[src/rtl/muldiv_pkg.sv]
// Shared encodings for the iterative multiply/divide coprocessor.
package muldiv_pkg;
  localparam int MULDIV_WIDTH = 8;

  // op[OP_KIND] picks MUL/DIV, op[OP_SIGNED] requests two's-complement
  localparam int   OP_KIND   = 0;
  localparam int   OP_SIGNED = 1;
  localparam logic OP_MUL    = 1'b0;
  localparam logic OP_DIV    = 1'b1;

  localparam logic [MULDIV_WIDTH-1:0] DIV0_QUOT = '1;

  typedef enum logic [1:0] {
    IDLE = 2'd0,
    CALC = 2'd1,
    FIX  = 2'd2,
    DONE = 2'd3
  } state_e;
endpackage

[src/rtl/muldiv_if.sv]
// Control-unit side bundle of the muldiv coprocessor plus its FSM state for observation.
interface muldiv_if import muldiv_pkg::*; #(
  parameter int WIDTH = MULDIV_WIDTH
);
  // Handshake: start is sampled only while busy=0; an accepted start raises busy on the
  // next cycle, and done pulses for one cycle when res_*/flags become valid. A start seen
  // while busy (including the done cycle) is dropped, never queued.
  logic             start;
  logic [1:0]       op;
  logic [WIDTH-1:0] dataA;
  logic [WIDTH-1:0] dataB;
  logic             busy;
  logic             done;
  logic [WIDTH-1:0] res_hi;
  logic [WIDTH-1:0] res_lo;
  logic             cout;
  logic             zout;
  logic             nout;
  state_e           dbg_state;

  modport master (
    output start, op, dataA, dataB,
    input  busy, done, res_hi, res_lo, cout, zout, nout, dbg_state
  );

  modport slave (
    input  start, op, dataA, dataB,
    output busy, done, res_hi, res_lo, cout, zout, nout, dbg_state
  );
endinterface

[src/rtl/muldiv_signfix.sv]
// Sign correction applied in FIX: negates magnitude results and reports signed overflow.
module muldiv_signfix import muldiv_pkg::*; #(
  parameter int WIDTH = MULDIV_WIDTH
) (
  input  logic             signed_i,
  input  logic             is_div_i,
  input  logic             neg_a_i,
  input  logic             neg_b_i,
  input  logic [WIDTH-1:0] hi_i,
  input  logic [WIDTH-1:0] lo_i,
  output logic [WIDTH-1:0] hi_o,
  output logic [WIDTH-1:0] lo_o,
  output logic             ovf_o
);
  logic                 flip;
  logic [2*WIDTH-1:0]   prod_neg;

  always_comb begin
    flip     = signed_i && (neg_a_i != neg_b_i);
    prod_neg = ~{hi_i, lo_i} + 1'b1;
    hi_o     = hi_i;
    lo_o     = lo_i;
    ovf_o    = 1'b0;
    if (is_div_i) begin
      // Truncating division: remainder follows the dividend's sign
      if (flip) lo_o = ~lo_i + 1'b1;
      if (signed_i && neg_a_i) hi_o = ~hi_i + 1'b1;
      if (signed_i) ovf_o = flip ? (lo_i > {1'b1, {(WIDTH-1){1'b0}}}) : lo_i[WIDTH-1];
    end else begin
      if (flip) {hi_o, lo_o} = prod_neg;
      ovf_o = signed_i ? (hi_o != {WIDTH{lo_o[WIDTH-1]}}) : (hi_o != '0);
    end
  end
endmodule

[src/rtl/muldiv_unit.sv]
// Iterative shift-add multiply / restoring divide, one bit per cycle, with ALU-style flags.
// Defining MULDIV_SIGNED_EN adds signed operation via a FIX state (fixed latency accept+10).
module muldiv_unit import muldiv_pkg::*; #(
  parameter int WIDTH = MULDIV_WIDTH
) (
  input logic     clk,
  input logic     rst,
  muldiv_if.slave bus
);
  localparam int            CW       = $clog2(WIDTH);
  localparam logic [CW-1:0] CNT_LOAD = CW'(WIDTH - 1);

  state_e            state_q, state_d;
  logic [CW-1:0]     cnt_q, cnt_d;
  logic [WIDTH-1:0]  opr_q, opr_d;
  logic [WIDTH-1:0]  acc_hi_q, acc_hi_d;
  logic [WIDTH-1:0]  acc_lo_q, acc_lo_d;
  logic              is_div_q, is_div_d;
  logic              div0_q, div0_d;
  logic [WIDTH-1:0]  res_hi_q, res_hi_d;
  logic [WIDTH-1:0]  res_lo_q, res_lo_d;
  logic              cout_q, cout_d;
  logic              zout_q, zout_d;
  logic              nout_q, nout_d;

  logic              accept, last_iter, cap_en;
  logic [WIDTH-1:0]  a_mag, b_mag;
  logic [WIDTH-1:0]  iter_hi, iter_lo;
  logic [WIDTH-1:0]  fin_hi, fin_lo;
  logic              fin_ovf;
  logic [WIDTH:0]    mul_sum, div_shift;
  logic [WIDTH-1:0]  div_trial;
  logic              div_ge;

  assign accept    = (state_q == IDLE) && bus.start;
  assign last_iter = (cnt_q == '0);

`ifdef MULDIV_SIGNED_EN
  logic sgn_q, neg_a_q, neg_b_q;
  logic neg_a_in, neg_b_in;

  assign neg_a_in = bus.op[OP_SIGNED] && bus.dataA[WIDTH-1];
  assign neg_b_in = bus.op[OP_SIGNED] && bus.dataB[WIDTH-1];
  assign a_mag    = neg_a_in ? (~bus.dataA + 1'b1) : bus.dataA;
  assign b_mag    = neg_b_in ? (~bus.dataB + 1'b1) : bus.dataB;
  assign cap_en   = (state_q == FIX) || ((state_q == CALC) && div0_q);

  always_ff @(posedge clk) begin
    if (rst) begin
      sgn_q   <= 1'b0;
      neg_a_q <= 1'b0;
      neg_b_q <= 1'b0;
    end else if (accept) begin
      sgn_q   <= bus.op[OP_SIGNED];
      neg_a_q <= neg_a_in;
      neg_b_q <= neg_b_in;
    end
  end

  muldiv_signfix #(.WIDTH(WIDTH)) u_signfix (
    .signed_i (sgn_q),
    .is_div_i (is_div_q),
    .neg_a_i  (neg_a_q),
    .neg_b_i  (neg_b_q),
    .hi_i     (acc_hi_q),
    .lo_i     (acc_lo_q),
    .hi_o     (fin_hi),
    .lo_o     (fin_lo),
    .ovf_o    (fin_ovf)
  );
`else
  assign a_mag   = bus.dataA;
  assign b_mag   = bus.dataB;
  assign cap_en  = (state_q == CALC) && (div0_q || last_iter);
  assign fin_hi  = iter_hi;
  assign fin_lo  = iter_lo;
  assign fin_ovf = !is_div_q && (iter_hi != '0);
`endif

  // FSM: state register
  always_ff @(posedge clk) begin
    if (rst) state_q <= IDLE;
    else     state_q <= state_d;
  end

  // FSM: next state
  always_comb begin
    state_d = state_q;
    unique case (state_q)
      IDLE: if (bus.start) state_d = CALC;
      CALC: begin
        if (div0_q || last_iter) state_d = DONE;
`ifdef MULDIV_SIGNED_EN
        if (!div0_q && last_iter) state_d = FIX;
`endif
      end
      FIX:  state_d = DONE;
      DONE: state_d = IDLE;
      default: state_d = IDLE;
    endcase
  end

  // FSM: outputs
  always_comb begin
    bus.busy      = (state_q != IDLE);
    bus.done      = (state_q == DONE);
    bus.res_hi    = res_hi_q;
    bus.res_lo    = res_lo_q;
    bus.cout      = cout_q;
    bus.zout      = zout_q;
    bus.nout      = nout_q;
    bus.dbg_state = state_q;
  end

  // One iteration: MUL adds into the upper half then shifts right; DIV shifts left and trial-subtracts
  always_comb begin
    mul_sum   = {1'b0, acc_hi_q} + (acc_lo_q[0] ? {1'b0, opr_q} : '0);
    div_shift = {acc_hi_q, acc_lo_q[WIDTH-1]};
    div_ge    = (div_shift >= {1'b0, opr_q});
    div_trial = div_shift[WIDTH-1:0] - opr_q;
    if (is_div_q) begin
      iter_hi = div_ge ? div_trial : div_shift[WIDTH-1:0];
      iter_lo = {acc_lo_q[WIDTH-2:0], div_ge};
    end else begin
      iter_hi = mul_sum[WIDTH:1];
      iter_lo = {mul_sum[0], acc_lo_q[WIDTH-1:1]};
    end
  end

  always_comb begin
    cnt_d    = cnt_q;
    opr_d    = opr_q;
    acc_hi_d = acc_hi_q;
    acc_lo_d = acc_lo_q;
    is_div_d = is_div_q;
    div0_d   = div0_q;
    res_hi_d = res_hi_q;
    res_lo_d = res_lo_q;
    cout_d   = cout_q;
    zout_d   = zout_q;
    nout_d   = nout_q;
    if (accept) begin
      is_div_d = (bus.op[OP_KIND] == OP_DIV);
      div0_d   = is_div_d && (bus.dataB == '0);
      opr_d    = is_div_d ? b_mag : a_mag;
      acc_lo_d = is_div_d ? a_mag : b_mag;
      // Divide-by-zero keeps the raw dividend here so it can be returned as the remainder
      acc_hi_d = div0_d ? bus.dataA : '0;
      cnt_d    = CNT_LOAD;
    end else if ((state_q == CALC) && !div0_q) begin
      acc_hi_d = iter_hi;
      acc_lo_d = iter_lo;
      cnt_d    = cnt_q - 1'b1;
    end
    if (cap_en) begin
      if (div0_q) begin
        res_hi_d = acc_hi_q;
        res_lo_d = DIV0_QUOT;
        cout_d   = 1'b1;
        zout_d   = 1'b0;
        nout_d   = 1'b1;
      end else begin
        res_hi_d = fin_hi;
        res_lo_d = fin_lo;
        cout_d   = fin_ovf;
        zout_d   = is_div_q ? (fin_lo == '0) : ({fin_hi, fin_lo} == '0);
        nout_d   = is_div_q ? fin_lo[WIDTH-1] : fin_hi[WIDTH-1];
      end
    end
  end

  always_ff @(posedge clk) begin
    if (rst) begin
      cnt_q    <= '0;
      opr_q    <= '0;
      acc_hi_q <= '0;
      acc_lo_q <= '0;
      is_div_q <= 1'b0;
      div0_q   <= 1'b0;
      res_hi_q <= '0;
      res_lo_q <= '0;
      cout_q   <= 1'b0;
      zout_q   <= 1'b0;
      nout_q   <= 1'b0;
    end else begin
      cnt_q    <= cnt_d;
      opr_q    <= opr_d;
      acc_hi_q <= acc_hi_d;
      acc_lo_q <= acc_lo_d;
      is_div_q <= is_div_d;
      div0_q   <= div0_d;
      res_hi_q <= res_hi_d;
      res_lo_q <= res_lo_d;
      cout_q   <= cout_d;
      zout_q   <= zout_d;
      nout_q   <= nout_d;
    end
  end
endmodule

[src/flat_wrapper.sv]
// flat-port wrapper written by rule: the top's interface ports become plain ports
module muldiv_unit_flat import muldiv_pkg::*;
#(
  parameter int WIDTH = MULDIV_WIDTH
)
  (clk, rst, bus_start, bus_op, bus_dataA, bus_dataB, bus_busy, bus_done, bus_res_hi, bus_res_lo, bus_cout, bus_zout, bus_nout, bus_dbg_state);
  muldiv_if #(.WIDTH(WIDTH)) bus_i ();
  input logic clk;
  input logic rst;
  input wire logic [$bits(bus_i.start)-1:0] bus_start;
  input wire logic [$bits(bus_i.op)-1:0] bus_op;
  input wire logic [$bits(bus_i.dataA)-1:0] bus_dataA;
  input wire logic [$bits(bus_i.dataB)-1:0] bus_dataB;
  output wire logic [$bits(bus_i.busy)-1:0] bus_busy;
  output wire logic [$bits(bus_i.done)-1:0] bus_done;
  output wire logic [$bits(bus_i.res_hi)-1:0] bus_res_hi;
  output wire logic [$bits(bus_i.res_lo)-1:0] bus_res_lo;
  output wire logic [$bits(bus_i.cout)-1:0] bus_cout;
  output wire logic [$bits(bus_i.zout)-1:0] bus_zout;
  output wire logic [$bits(bus_i.nout)-1:0] bus_nout;
  output wire logic [$bits(bus_i.dbg_state)-1:0] bus_dbg_state;
  assign bus_i.start = bus_start;
  assign bus_i.op = bus_op;
  assign bus_i.dataA = bus_dataA;
  assign bus_i.dataB = bus_dataB;
  assign bus_busy = bus_i.busy;
  assign bus_done = bus_i.done;
  assign bus_res_hi = bus_i.res_hi;
  assign bus_res_lo = bus_i.res_lo;
  assign bus_cout = bus_i.cout;
  assign bus_zout = bus_i.zout;
  assign bus_nout = bus_i.nout;
  assign bus_dbg_state = bus_i.dbg_state;
  muldiv_unit #(.WIDTH(WIDTH)) u_core (.clk(clk), .rst(rst), .bus(bus_i));
endmodule
[config.mk]
export PLATFORM = ihp-sg13g2
export DESIGN_NAME = muldiv_unit_flat
export DESIGN_NICKNAME = d
export VERILOG_FILES = /design/src/rtl/muldiv_pkg.sv /design/src/rtl/muldiv_if.sv /design/src/rtl/muldiv_signfix.sv /design/src/rtl/muldiv_unit.sv /design/src/flat_wrapper.sv
export SDC_FILE = /design/constraint.sdc
export NUM_CORES = 1
export LEC_CHECK = 0
export BUFFER_PORTS_ARGS = -buffer_cell sg13g2_buf_2
export CAP_MARGIN = 20
export CORE_MARGIN = 25
export CORE_UTILIZATION = 45
export DETAILED_ROUTE_END_ITERATION = 10
export PLACE_DENSITY = 0.76
export SYNTH_ARGS = -nofsm -noshare
export SYNTH_HDL_FRONTEND = slang
export SYNTH_SLANG_ARGS = --single-unit
export TNS_END_PERCENT = 30
[constraint.sdc]
create_clock -name clk -period 1.84 [get_ports clk]
set_input_delay 0.368 -clock clk [delete_from_list [all_inputs] [get_ports clk]]
set_output_delay 0.368 -clock clk [all_outputs]
set_load 0.05 [all_outputs]
[ihp-sg13g2_excerpts/config.mk]
# Some lines of ihp-sg13g2/config.mk
# A value set with ?= is a default, which the design's own settings replace.
export DONT_USE_CELLS += \
sg13g2_lgcp_1 \
sg13g2_sighold \
sg13g2_slgcp_1 \
sg13g2_dfrbp_2
export IO_PLACER_V ?= Metal2
export IO_PLACER_H ?= Metal3
export MIN_ROUTING_LAYER    ?= Metal2
export MAX_ROUTING_LAYER    ?= Metal5
[ihp-sg13g2_excerpts/tech.lef]
# Some lines of ihp-sg13g2/lef/sg13g2_tech.lef
LAYER Metal2
  TYPE ROUTING ;
  DIRECTION VERTICAL ;
  PITCH 0.48 ;
  WIDTH 0.20 ;
END Metal2
LAYER Metal3
  TYPE ROUTING ;
  DIRECTION HORIZONTAL ;
  PITCH 0.42 ;
  WIDTH 0.20 ;
END Metal3
LAYER Metal4
  TYPE ROUTING ;
  DIRECTION VERTICAL ;
  PITCH 0.48 ;
  WIDTH 0.20 ;
END Metal4
LAYER Metal5
  TYPE ROUTING ;
  DIRECTION HORIZONTAL ;
  PITCH 0.42 ;
  WIDTH 0.20 ;
END Metal5
# Some lines of ihp-sg13g2/lef/sg13g2_stdcell.lef
SITE CoreSite
  CLASS CORE ;
  SIZE 0.48 BY 3.78 ;
END CoreSite
[ihp-sg13g2_excerpts/setRC.tcl]
# Some lines of ihp-sg13g2/setRC.tcl
# Resistance in kohm and capacitance in pF, per um of wire. Final timing uses extracted values instead.
set_layer_rc -layer Metal2 -resistance 2.53519E-03 -capacitance 1.69121E-04
set_layer_rc -layer Metal3 -resistance 1.54329E-03 -capacitance 1.82832E-04
set_layer_rc -layer Metal4 -resistance 6.31424E-04 -capacitance 1.66454E-04
set_layer_rc -layer Metal5 -resistance 6.84051E-04 -capacitance 8.57431E-05
set_wire_rc -signal -resistance 2.07259E-03 -capacitance 1.73072E-04
set_wire_rc -clock -resistance 2.48603E-03 -capacitance 1.44812E-04
[ihp-sg13g2_excerpts/cells.lib]
/* An excerpt, not the whole library; the values are those that the flow read. It holds, for a
   selection of cell families, the type with the most total area after synthesis of run 1. It also
   covers part of the worst setup path after synthesis of run 1. Delay tables are given for some
   arcs of that path. Other cells, attributes and tables are omitted. */
/* ihp-sg13g2/lib/sg13g2_stdcell_typ_1p20V_25C.lib */
library (sg13g2_stdcell_typ_1p20V_25C) {
  delay_model : table_lookup;
  capacitive_load_unit (1,pf);
  leakage_power_unit : "1pW";
  time_unit : "1ns";
  voltage_unit : "1V";
  nom_temperature : 25;
  nom_voltage : 1.2;
  operating_conditions (sg13g2_stdcell_typ_1p20V_25C) {
    process : 1;
    temperature : 25;
    voltage : 1.2;
  }
  lu_table_template (TIMING_DELAY_7x7ds1) {
    variable_1 : input_net_transition;
    variable_2 : total_output_net_capacitance;
  }
  cell (sg13g2_a21oi_1) {
    area : 9.072;
    cell_leakage_power : 114.477;
    pin (Y) {
      direction : "output";
      function : "!((A1*A2)+B1)";
    }
    pin (A1) {
      direction : "input";
      capacitance : 0.00301392;
      rise_capacitance : 0.00298592;
      fall_capacitance : 0.00304192;
    }
    pin (A2) {
      direction : "input";
      capacitance : 0.00304949;
      rise_capacitance : 0.00309582;
      fall_capacitance : 0.00300316;
    }
    pin (B1) {
      direction : "input";
      capacitance : 0.00287829;
      rise_capacitance : 0.0029488;
      fall_capacitance : 0.00280779;
    }
  }
  cell (sg13g2_buf_2) {
    area : 9.072;
    pin (X) {
      direction : "output";
      function : "A";
      timing () {
        related_pin : "A";
        timing_sense : positive_unate;
        timing_type : combinational;
        cell_fall (TIMING_DELAY_7x7ds1) {
          index_1 ("0.0186, 0.0966, 0.174, 0.3294, 0.6408, 1.263, 2.5074");
          index_2 ("0.001, 0.0468, 0.078, 0.1296, 0.216, 0.36, 0.6");
          values ( \
            "0.0610477, 0.122568, 0.157706, 0.215185, 0.311077, 0.470558, 0.736255", \
            "0.0973287, 0.160149, 0.195372, 0.252816, 0.348678, 0.508213, 0.773823", \
            "0.121182, 0.185907, 0.221283, 0.278717, 0.374545, 0.533945, 0.799671", \
            "0.154834, 0.224317, 0.259635, 0.317004, 0.4127, 0.572011, 0.837483", \
            "0.200369, 0.278554, 0.314848, 0.371552, 0.466412, 0.625818, 0.890958", \
            "0.25536, 0.348347, 0.386094, 0.442896, 0.537948, 0.696205, 0.961124", \
            "0.323575, 0.436744, 0.478766, 0.539276, 0.635419, 0.794093, 1.05872" \
          );
        }
      }
    }
    pin (A) {
      direction : "input";
      capacitance : 0.00261926;
      rise_capacitance : 0.002663;
      fall_capacitance : 0.00257552;
    }
  }
  cell (sg13g2_dfrbpq_1) {
    area : 48.9888;
    cell_leakage_power : 510.516;
    pin (Q) {
      direction : "output";
      function : "IQ";
      timing () {
        related_pin : "CLK";
        timing_sense : non_unate;
        timing_type : rising_edge;
        cell_fall (TIMING_DELAY_7x7ds1) {
          index_1 ("0.0186, 0.0966, 0.174, 0.3294, 0.6408, 1.263, 2.5074");
          index_2 ("0.001, 0.0234, 0.039, 0.0648, 0.108, 0.18, 0.3");
          values ( \
            "0.154285, 0.209118, 0.243731, 0.300859, 0.396453, 0.555453, 0.820278", \
            "0.191894, 0.246853, 0.281603, 0.338701, 0.434144, 0.593605, 0.857955", \
            "0.217177, 0.272107, 0.306819, 0.363899, 0.459339, 0.618299, 0.883161", \
            "0.253708, 0.308658, 0.343414, 0.400468, 0.495945, 0.654813, 0.919667", \
            "0.304544, 0.359502, 0.394272, 0.451322, 0.546755, 0.705678, 0.97054", \
            "0.373717, 0.428682, 0.463415, 0.520528, 0.615938, 0.774976, 1.03977", \
            "0.460282, 0.51517, 0.549932, 0.607023, 0.702482, 0.861511, 1.12629" \
          );
        }
      }
    }
    pin (CLK) {
      direction : "input";
      capacitance : 0.00276968;
      rise_capacitance : 0.00296935;
      fall_capacitance : 0.00253673;
    }
    pin (D) {
      direction : "input";
      capacitance : 0.00141962;
      rise_capacitance : 0.00140953;
      fall_capacitance : 0.00142972;
    }
    pin (RESET_B) {
      direction : "input";
      capacitance : 0.00508666;
      rise_capacitance : 0.00509659;
      fall_capacitance : 0.00507838;
    }
    ff (IQ,IQN) {
      clear : "RESET_B'";
      clocked_on : "CLK";
      next_state : "D";
    }
  }
  cell (sg13g2_o21ai_1) {
    area : 9.072;
    cell_leakage_power : 126.64;
    pin (Y) {
      direction : "output";
      function : "!((A1+A2)*B1)";
    }
    pin (A1) {
      direction : "input";
      capacitance : 0.00337155;
      rise_capacitance : 0.00346418;
      fall_capacitance : 0.00327892;
    }
    pin (A2) {
      direction : "input";
      capacitance : 0.0033406;
      rise_capacitance : 0.00352754;
      fall_capacitance : 0.00315366;
    }
    pin (B1) {
      direction : "input";
      capacitance : 0.00320963;
      rise_capacitance : 0.00329962;
      fall_capacitance : 0.00311964;
    }
  }
}
Word-level counts from Yosys, hierarchy flattened
Index checks and enable logic that the tools add are counted.

Register bits after elaboration: 50. Input bits: 21. Output and inout port bits: 23.

Add/subtract/negate cells: 3. $lt $le $gt $ge: 1. Eq/ne operators: 5. Multiplexer cells: 23. Reductions and logical operators: 17.

Operator list (count): 8-bit two-way mux (13); 16-bit logical NOT (1); 8-bit logical NOT (2); 8-bit by 9-bit adder with 9-bit output (1); 9-bit by 8-bit >= comparator with 1-bit output (1); 2-bit case mux with 4 select lines (1); 8-bit nonzero test (1); 8-bit subtractor (1); 3-bit two-way mux (2); 1-bit logical AND (5); 1-bit two-way mux (5); 2-bit == test (second input constant) (2); 2-bit two-way mux (2); 2-bit nonzero test (2); 3-bit logical NOT (1); 3-bit by 1-bit subtractor with 3-bit output (second input constant) (1); 2-bit by 1-bit == test with 1-bit output (second input constant) (1); 1-bit logical NOT (2); 2-bit logical NOT (1); 2-bit by 1-bit != test with 1-bit output (second input constant) (1); 2-bit != test (second input constant) (1); 2-bit AND reduction (1); 1-bit logical OR (1).

Longest topological paths before layout
Gate-level depths: netlist of run 1.

Word-level depth: 6. Gate-level depth with buffers: 12. Gate-level depth less buffers: 9.

Least setup slack after synthesis of run 1
Ideal clock, no wire load.

Path type: register -> register. Start point: register u_core.opr_q[1]. End point: register u_core.acc_hi_q[6]. Arrival time: 1574 ps. Required time: 1702 ps. Setup slack: 128 ps. Stages on the path, launching flop included: 13. Buffers on the path: 3. Period minus slack after synthesis: 1712 ps. Path through: dfrbpq_1 buf_16 nand2b_2 a221oi_1 buf_2 o21ai_1 buf_2 a221oi_1 or3_1 a21o_1 nand3_1 a21o_1 a221oi_1.

Word-level cells in the longest chain between the ends: 5. Elaborated cells on any way between the ends: 8.

Ends and longest elaborated chain: from (decl) (RTL line muldiv_unit.sv:15) `logic [WIDTH-1:0] opr_q, opr_d;`; from (signal assigned) (RTL line muldiv_unit.sv:187) `opr_q <= opr_d;`; 8-bit two-way mux (tied with other cells) (RTL line muldiv_unit.sv:117) `mul_sum = {1'b0, acc_hi_q} + (acc_lo_q[0] ? {1'b0, opr_q} : '0);`; 8-bit by 9-bit adder with 9-bit output or 8-bit two-way mux (tied branches) (RTL line muldiv_unit.sv:117, muldiv_unit.sv:122); 8-bit two-way mux * (RTL line muldiv_unit.sv:121) `if (is_div_q) begin`; 8-bit two-way mux * (RTL line muldiv_unit.sv:150) `end else if ((state_q == CALC) && !div0_q) begin`; 8-bit two-way mux * (RTL line muldiv_unit.sv:142) `if (accept) begin`; to (signal assigned) (RTL line muldiv_unit.sv:188) `acc_hi_q <= acc_hi_d;`; to (decl) (RTL line muldiv_unit.sv:16) `logic [WIDTH-1:0] acc_hi_q, acc_hi_d;`.

Every way passes the cells marked *; elsewhere a longest branch is shown, timed or not. The select of a mux whose other input is x is not followed. A chain may end at the register's enable or synchronous reset.

Final worst setup path of run 1
Start point: register u_core.opr_q[1]. End point: register u_core.zout_q, in the netlist u_core.bus.zout.

Word-level cells in the longest chain between the ends: 6. Elaborated cells on any way between the ends: 11.

Ends and longest elaborated chain: 8-bit two-way mux (tied with other cells) (RTL line muldiv_unit.sv:117); 8-bit by 9-bit adder with 9-bit output or 8-bit two-way mux (tied branches) (RTL line muldiv_unit.sv:117, muldiv_unit.sv:122); 8-bit two-way mux (RTL line muldiv_unit.sv:121); 16-bit logical NOT (RTL line muldiv_unit.sv:166) `zout_d = is_div_q ? (fin_lo == '0) : ({fin_hi, fin_lo} == '0);`; 1-bit two-way mux * (RTL line muldiv_unit.sv:166); 1-bit two-way mux * (RTL line muldiv_unit.sv:156) `if (div0_q) begin`; to (signal assigned) (RTL line muldiv_unit.sv:195) `zout_q <= zout_d;`; to (decl) (RTL line muldiv_unit.sv:23) `logic zout_q, zout_d;`.

Every way passes the cells marked *; elsewhere a longest branch is shown, timed or not.

The excerpt's cells in the synthesized netlist of run 1
Cells by type: dfrbpq_1 (count 50, area of all instances 2449.4 µm²); o21ai_1 (count 64, area of all instances 580.6 µm²); a21oi_1 (count 62, area of all instances 562.5 µm²); buf_2 (count 3, area of all instances 27.2 µm²); types not in the excerpt (31) (count 372, area of all instances 3490.6 µm²); all cells (count 551, area of all instances 7110.3 µm²).

Worst setup path after synthesis of run 1, arc by arc
Ideal clock, no wire load.

Path type: register -> register. Clock arrival at the launching flip-flop: 0.0000 ns.

Arc by arc: dfrbpq_1 (pins CLK->Q, edges rise->fall, input transition 0.0000 ns, fanout 1, load capacitance 0.0168 pF, arc delay 0.1839 ns); buf_16 (pins A->X, edges fall->fall, input transition 0.0597 ns, fanout 10, load capacitance 0.0292 pF, arc delay 0.0877 ns); nand2b_2 (pins A_N->Y, edges fall->fall, input transition 0.0228 ns, fanout 2, load capacitance 0.0060 pF, arc delay 0.0978 ns); a221oi_1 (pins B1->Y, edges fall->rise, input transition 0.0345 ns, fanout 1, load capacitance 0.0027 pF, arc delay 0.1158 ns); buf_2 (pins A->X, edges rise->rise, input transition 0.1039 ns, fanout 6, load capacitance 0.0194 pF, arc delay 0.1244 ns); o21ai_1 (pins A1->Y, edges rise->fall, input transition 0.0534 ns, fanout 1, load capacitance 0.0026 pF, arc delay 0.0653 ns); buf_2 (pins A->X, edges fall->fall, input transition 0.0480 ns, fanout 7, load capacitance 0.0224 pF, arc delay 0.1037 ns); a221oi_1 (pins B1->Y, edges fall->rise, input transition 0.0474 ns, fanout 4, load capacitance 0.0114 pF, arc delay 0.1988 ns); or3_1 (pins C->X, edges rise->rise, input transition 0.2130 ns, fanout 2, load capacitance 0.0060 pF, arc delay 0.1388 ns); a21o_1 (pins A2->X, edges rise->rise, input transition 0.0416 ns, fanout 1, load capacitance 0.0031 pF, arc delay 0.1012 ns); nand3_1 (pins B->Y, edges rise->fall, input transition 0.0307 ns, fanout 3, load capacitance 0.0084 pF, arc delay 0.1024 ns); a21o_1 (pins A2->X, edges fall->fall, input transition 0.1046 ns, fanout 1, load capacitance 0.0030 pF, arc delay 0.1398 ns); a221oi_1 (pins B2->Y, edges fall->rise, input transition 0.0284 ns, fanout 1, load capacitance 0.0014 pF, arc delay 0.1146 ns).

Arrival time: 1.5740 ns. Required time: 1.7018 ns. Setup slack: 0.1277 ns.

==> metrics.yaml, run 1 <==
status:
  status: "finished with violations"
  violations: "setup timing"
floorplan:
  die_area_um2: 30900
  taps: 0
  initial_core_util: 0.471
  ioPinCount: 44
  rows: 32
  die_y_um: 176
  die-width_um: 176
  coreArea_um2: 15100
sta:
  fin_ws_ps: -12.9
  fin_worst_skew_ps: 5.70
  period_share: 1.01
  post-route-min-period_ps: 1850
  drv_fanout: 0
  max_freq_mhz: 540
  worst_slew_pin_slew_ps: 384
  rsz0062_at_grt: "yes"
  fin_setup_tns_ps: -12.9
  hold_ws_ps: 291
  relSlewSlack: 0.847
  drv_slew: 0
  hold_viol_final: 0
  setup_viol: 1
layout:
  multi_input_comb_area_um2: 4090
  post_route_cells_drive_above_1_share: 0.124
  num_antenna_cells: 0
  syn_to_final_growth_pct: 17.8
  layout.area.seq_um2: 2460
  fin_nets: 720
  stdcell_count: 703
  fillerInstances: 908
setup_path:
  cp_data_required_time_ps: 1960
  endpoint_kind: "flop"
  crit_path_start_kind: "flop"
  crit_chain: "nand2b_2 -> a221oi_1 -> buf_2 -> buf_2 -> buf_1 -> nor3_1 -> nor4_2 -> buf_2 -> mux2_1 -> a22oi_1 -> and4_1 -> a21o_1"
  arrival_ps: 1970
  max_stage_delay_ps: 200
  crit_slowest_cell: "dfrbpq_2"
  crit_path_max_fanout: 4
  crit_type: "flop to flop"
  worst_path_most_repeated_cell: "buf_2"
route:
  antenna_left: 0
  viasPerCell: 6.20
  wl_um: 16700
  wirelength_metal2_um: 8370
  vias: 4356
  drc: 0
  wl_metal3_um: 7260
  dr.pass1.iters: 4
  drt_iter0_markers: 298
  wl_per_cell_um: 23.8
  metal4_length_um: 1090
  top_layer: "Metal5"
clock_tree:
  clkLatencyLatePin_ps: 240
  cts_buffers: 9
  htree_levels: 3
  clockRootBuffer: "buf_4"
  clk_pin_slew_ps: 50
  cts.sinks: 50
  cts_buffer_depth: 2
  ctsHoldBuffers: 0
  cts_tree: "built"
global_route:
  antenna_found_initial: 0
  grt_pass1_vias: 4191
  grt_max_degree: 9
  grt_util_all_layers: 0.0717
  grt_first_pass_wirelength_um: 26000
  gr-total-overflow: 0
pwr:
  vdd_ir_drop_max_uv: 6130
  leakage_uw: 0.447
  power_density_nw_per_um2: 363
synth:
  yosysUniqueCellTypes: 35
  synth_area_per_cell_um2: 12.9
  ys_ff_latch: 50
  syn_area_um2: 7110
  seq_area_frac_synth: 0.344
  syn-instance-count: 551
  yosys_warnings: 1
placement:
  hpwl_um: 13400
  globalplace.congestion: 0.546
  placedCellCount: 674
  port-buffer-count: 42
flow_run:
  max-cap-violations: 0
worst_hold_path:
  min_path_type: "flop to flop"
-- per-layer routing --
metal   track usage  vias up
Metal5            0        -
Metal4      0.00188        2
Metal3        0.112      211
Metal2        0.180     1942
Metal1            -     2201
-- layout by cell type, fill, tap and decap left out, types with 20 or more instances in the layout --
cell type	count
a21oi_1	61
tiehi	50
buf_1	76
nand2_1	50
nand2b_1	20
inv_1	38
a221oi_1	23
nor2_1	61
buf_2	58
dfrbpq_1	46
o21ai_1	64
-- state kept, by name, indices dropped and copies added, names as in the netlist --
| name | count |
|---|---|
| u_core.acc_hi_q | 8 |
| u_core.acc_lo_q | 8 |
| u_core.bus.cout | 1 |
| u_core.bus.dbg_state | 2 |
| u_core.bus.nout | 1 |
| u_core.bus.res_hi | 8 |
| u_core.bus.res_lo | 8 |
| u_core.bus.zout | 1 |
| u_core.cnt_q | 3 |
| u_core.div0_q | 1 |
| u_core.is_div_q | 1 |
| u_core.opr_q | 8 |
-- power by group --
part | internal (uW) | switching (uW) | total (uW)
registers | 1620 | 70.6 | 1690
logic | 345 | 558 | 903
clock network | 191 | 256 | 447
-- synth_stat cells --
cell      count  area (um2)
nand2b_2      1        14.5
nand3b_1      4        50.8
inv_1        32         174
mux2_1       12         218
xnor2_1      12         174
buf_1        42         305
and3_1        2        25.4
or3_1         2        25.4
and4_1        3        43.5
buf_16        1        45.4
and2_1        7        63.5
dfrbpq_1     50        2450
nor2_2        1        10.9
or2_1         7        63.5
o21ai_1      64         581
or4_1         1        14.5
nor4_1        7        76.2
nor2b_1      20         181
nand3_1      12         109
xor2_1        2        29.0
buf_8         2        47.2
nand2_1      50         363
nor3_1       19         172
nor2_1       62         450
inv_2         1        7.26
a21oi_2       1        14.5
a21oi_1      62         562
buf_2         3        27.2
nand4_1       4        43.5
nor2b_2       1        12.7
a21o_1       10         127
nand2b_1     21         191
a22oi_1       9        97.6
tiehi         1        7.26
a221oi_1     23         334
-- per-stage QoR --
stage	cell area (um2)	total power, uW	setup WS [ps]	utilization
floorplan	7470	2300	128	-
global placement	8020	2520	45.9	0.531
CTS	8210	3000	4.02	0.544
global route	8370	3190	-124	0.555
finish	8370	3040	-12.9	0.555
detailed placement	8020	2550	0.137	0.531
-- kinds of logic after synthesis --
family | Yosys count | share of synthesized area
buf+inv | 81 | 0.0852
flops | 50 | 0.344
simple gates | 224 | 0.269
other cells | 1 | 0.00102
mux | 12 | 0.0306
compound gates | 169 | 0.241
xor+xnor | 14 | 0.0286
-- worst paths after layout --
path                                                        start                                end  slack [ps]  cells after the start
worst min register to register  u_core.bus.res_lo[3]$_SDFFE_PP0P_  u_core.bus.res_lo[3]$_SDFFE_PP0P_         290                      2
worst max register to register       u_core.opr_q[1]$_SDFFE_PP0P_       u_core.bus.zout$_SDFFE_PP0P_         -10                     12
worst max-delay path                 u_core.opr_q[1]$_SDFFE_PP0P_       u_core.bus.zout$_SDFFE_PP0P_         -10                     12
worst min-delay path            u_core.bus.res_lo[3]$_SDFFE_PP0P_  u_core.bus.res_lo[3]$_SDFFE_PP0P_         290                      2
-- final cells by class --
type,count,share of cell area
clock inverter,6,0.00390
multi-input combinational,419,0.489
sequential,50,0.293
tie,50,0.0433
clock buffer,9,0.0156
inverter,33,0.0217
timing repair buffer,136,0.133
-- critical path: cells and delay by family (launching register included) --
kind / cells / cell delay, ps
compound gates: 3 / 340
buf+inv: 4 / 430
flops: 1 / 200
mux: 1 / 180
simple gates: 4 / 580
-- what timing repair did --
action	CTS	global route
setup buffers	2	13
pin swaps	3	26
resized for setup	2	22
endpoints found under the setup margin	3	17
Power figures use the tool's default switching activity.
==> run 2, diff against run 1 <==
- SYNTH_HIERARCHICAL: default -> 1
==> metrics.yaml, run 2 <==
placement:
  port-buffer-count: 42  # unchanged
  hpwl_um: 13000  # -2.4%
  globalplace.congestion: 0.487  # -11%
  dpl_cell_area_um2: 8140  # +1.5%
sta:
  post-route-min-period_ps: 1940  # +84.5 ps
  period_share: 1.05  # +0.0459
  worst_slew_pin_slew_ps: 345  # -39.3 ps
  relSlewSlack: 0.863  # +0.0157
  rsz0062_at_grt: "yes"
  fin_setup_tns_ps: -837  # -824 ps
  max_freq_mhz: 516  # -4.4%
  drv_slew: 0  # unchanged
  fin_ws_ps: -97.4  # -84.5 ps
  setup_viol: 17  # +16
  fin_worst_skew_ps: 8.86  # +3.16 ps
  drv_fanout: 0  # unchanged
  hold_viol_final: 0  # unchanged
clock_tree:
  cts_buffer_depth: 2  # unchanged
  htree_levels: 3  # unchanged
  cts_tree: "built"
  cts_buffers: 9  # unchanged
  clkLatencyLatePin_ps: 240  # about the same
  clockRootBuffer: "buf_4"
  clk_pin_slew_ps: 60  # about the same
  ctsHoldBuffers: 0  # unchanged
  cts.sinks: 50  # unchanged
synth:
  syn_area_um2: 7140  # +0.46%
  yosys_warnings: 4  # +3
  yosysMostFrequentCell: "nor2_1"
  yosysUniqueCellTypes: 39  # +11%
  syn-instance-count: 530  # -3.8%
  synth.top_cells.by_area: "dfrbpq_1 34%, nor2_1 8.3%, mux2_1 7.6%"
  synth_area_per_cell_um2: 13.5  # +4.4%
  synth_flop_cell: "dfrbpq_1"
  synth_top_cell_by_area: "dfrbpq_1"
  seq_area_frac_synth: 0.343  # -0.00156
  ys_ff_latch: 50  # unchanged
  synth_top_area_frac: 0.343  # -0.00156
  yosys-top-cells-count: "82 x nor2_1, 58 x nand2_1, 50 x dfrbpq_1"
route:
  wl_um: 16200  # -2.9%
  drt_iter0_markers: 304  # +2.0%
  drc: 0  # unchanged
  viasPerCell: 6.08  # -1.9%
  dr.pass1.iters: 5  # +1
  wl_per_cell_um: 23.1  # -2.9%
  antenna_left: 0  # unchanged
  vias: 4275  # -1.9%
global_route:
  grt_pass1_vias: 4053  # -3.3%
  grt_first_pass_wirelength_um: 25500  # -1.6%
  grt_max_degree: 9  # unchanged
  gr-total-overflow: 0  # unchanged
  grt_util_all_layers: 0.0705  # -0.00118
  antenna_found_initial: 0  # unchanged
floorplan:
  taps: 0  # unchanged
  die_y_um: 176  # +0.16%
  die-width_um: 176  # +0.16%
  die_area_um2: 31000  # +0.32%
  ioPinCount: 44  # unchanged
  rows: 32  # unchanged
  coreArea_um2: 15200  # +0.38%
  initial_core_util: 0.471  # about the same
setup_path:
  arrival_ps: 2050  # +80 ps
  r2r_end: "u_core/bus.zout$_SDFFE_PP0P_"
  critPathTopFamily: "simple AND/OR/NAND/NOR gates"
  crit_type: "flop to flop"
  crit_slowest_cell: "or4_1"
  crit_chain: "nand2b_2 -> a221oi_1 -> buf_2 -> or3_2 -> nand4_1 -> a221oi_1 -> buf_4 -> or4_2 -> and3_1 -> nand4_1 -> or4_1 -> a21oi_2"
  cp_data_required_time_ps: 1960  # about the same
  reg2reg_from: "u_core/acc_lo_q[7]$_SDFFE_PP0P_"
  crit_path_max_fanout: 7  # +3
  crit_path_start_kind: "flop"
  worst-path-buf-inv: 2  # -2
  endpoint_kind: "flop"
  ff2ff_path_depth: 12  # unchanged
  max_stage_delay_ps: 220  # +20 ps
  reg2reg_slack_ps: -100  # -80 ps
layout:
  layout.area.seq_um2: 2460  # +0.15%
  num_antenna_cells: 0  # unchanged
  final_common_cell: "buf_1"
  mostFrequentLayoutCells: "93 x buf_1, 78 x nor2_1, 56 x buf_2, 55 x nand2_1, 50 x tiehi"
  post_route_cells_drive_above_1_share: 0.155  # +0.0313
  fillerInstances: 874  # -3.7%
  multi_input_comb_area_um2: 4250  # +3.9%
  fin_area_um2: 8640  # +3.2%
  syn_to_final_growth_pct: 20.9
  fin_nets: 719  # -0.14%
  fin_util: 0.570  # +0.0154
status:
  violations: "setup timing"
  status: "finished with violations"
flow_run:
  max-cap-violations: 0  # unchanged
worst_hold_path:
  hold_depth: 2  # unchanged
  min_path_type: "input pin to flop"
  worst_hold_path.endpoint: "u_core/bus.dbg_state[1]$_SDFFE_PP0P_"
  hp-start: "rst"
pwr:
  leakage_uw: 0.442  # -1.2%
  power_density_nw_per_um2: 378  # +4.2%
  vdd_ir_drop_max_uv: 3800  # -38%
-- run 2: timing repair --
item	CTS	global route
pin swaps	12	23
endpoints found under the setup margin	18	18
setup buffers	11	10
gates resized for setup	13	27
-- run 2: worst register-to-register path: cells and delay by family (launching register included) --
kind	cells	stage delay (ps)
buffers and inverters	2	290
and+or+nand+nor	7	960
DFF	1	190
AOI/OAI and AO/OA	3	390
-- run 2: routing by layer --
| layer | part of all wire | up-vias | global-route usage | routed length, um |
|---|---|---|---|---|
| Metal5 | 0.00037 | - | 0 | 6 |
| Metal4 | 0.064 | 2 | 0.00101 | 1050 |
| Metal3 | 0.40 | 178 | 0.0999 | 6470 |
| Metal2 | 0.54 | 1935 | 0.192 | 8710 |
| Metal1 | - | 2160 | - | - |
-- run 2: power breakdown --
part | internal, uW | switching, uW | total, uW
registers | 1620 | 65.1 | 1690
clock network | 196 | 254 | 451
logic | 483 | 642 | 1130
total | 2300 | 961 | 3260
-- run 2: logic make-up (layout without fill, tap and decap cells) --
kind of cell / Yosys count / count (layout) / share of synthesized area
AOI/OAI and AO/OA: 96 / 96 / 0.140
xor gates and xnor gates: 14 / 14 / 0.0285
buffers and inverters: 62 / 186 / 0.0752
DFF: 50 / 50 / 0.343
muxes: 31 / 31 / 0.0790
other: 1 / 50 / 0.00102
and+or+nand+nor: 276 / 276 / 0.334
-- run 2: how the worst max path moves through the flow --
stage,startpoint,endpoint,depth (start not counted)
after floorplan,u_core/acc_hi_q[0]$_SDFFE_PP0P_,u_core/bus.zout$_SDFFE_PP0P_,13
after global routing,u_core/acc_lo_q[7]$_SDFFE_PP0P_,u_core/bus.res_hi[1]$_SDFFE_PP0P_,13
after global placement,u_core/acc_lo_q[7]$_SDFFE_PP0P_,u_core/bus.cout$_SDFFE_PP0P_,12
final,u_core/acc_lo_q[7]$_SDFFE_PP0P_,u_core/bus.zout$_SDFFE_PP0P_,12
after detailed placement,u_core/acc_lo_q[7]$_SDFFE_PP0P_,u_core/bus.cout$_SDFFE_PP0P_,12
after CTS,u_core/acc_lo_q[7]$_SDFFE_PP0P_,u_core/bus.zout$_SDFFE_PP0P_,12
-- run 2: stage by stage --
step	instances	total power [uW]	setup WS [ps]	hold slack (ps)
after floorplan	579	2420	-24.1	288
after global placement	667	2680	-78.6	296
after detailed placement	667	2710	-113	298
after CTS	694	3190	-45.5	297
after global routing	703	3430	-212	288
final	703	3260	-97.4	304
-- run 2: cell type report --
class,instances,share of cell area
Clock buffer,10,0.0160
Sequential cell,50,0.285
Timing Repair Buffer,154,0.150
Clock inverter,6,0.00378
Multi-Input combinational cell,417,0.493
Tie cell,50,0.0420
Inverter,16,0.0105
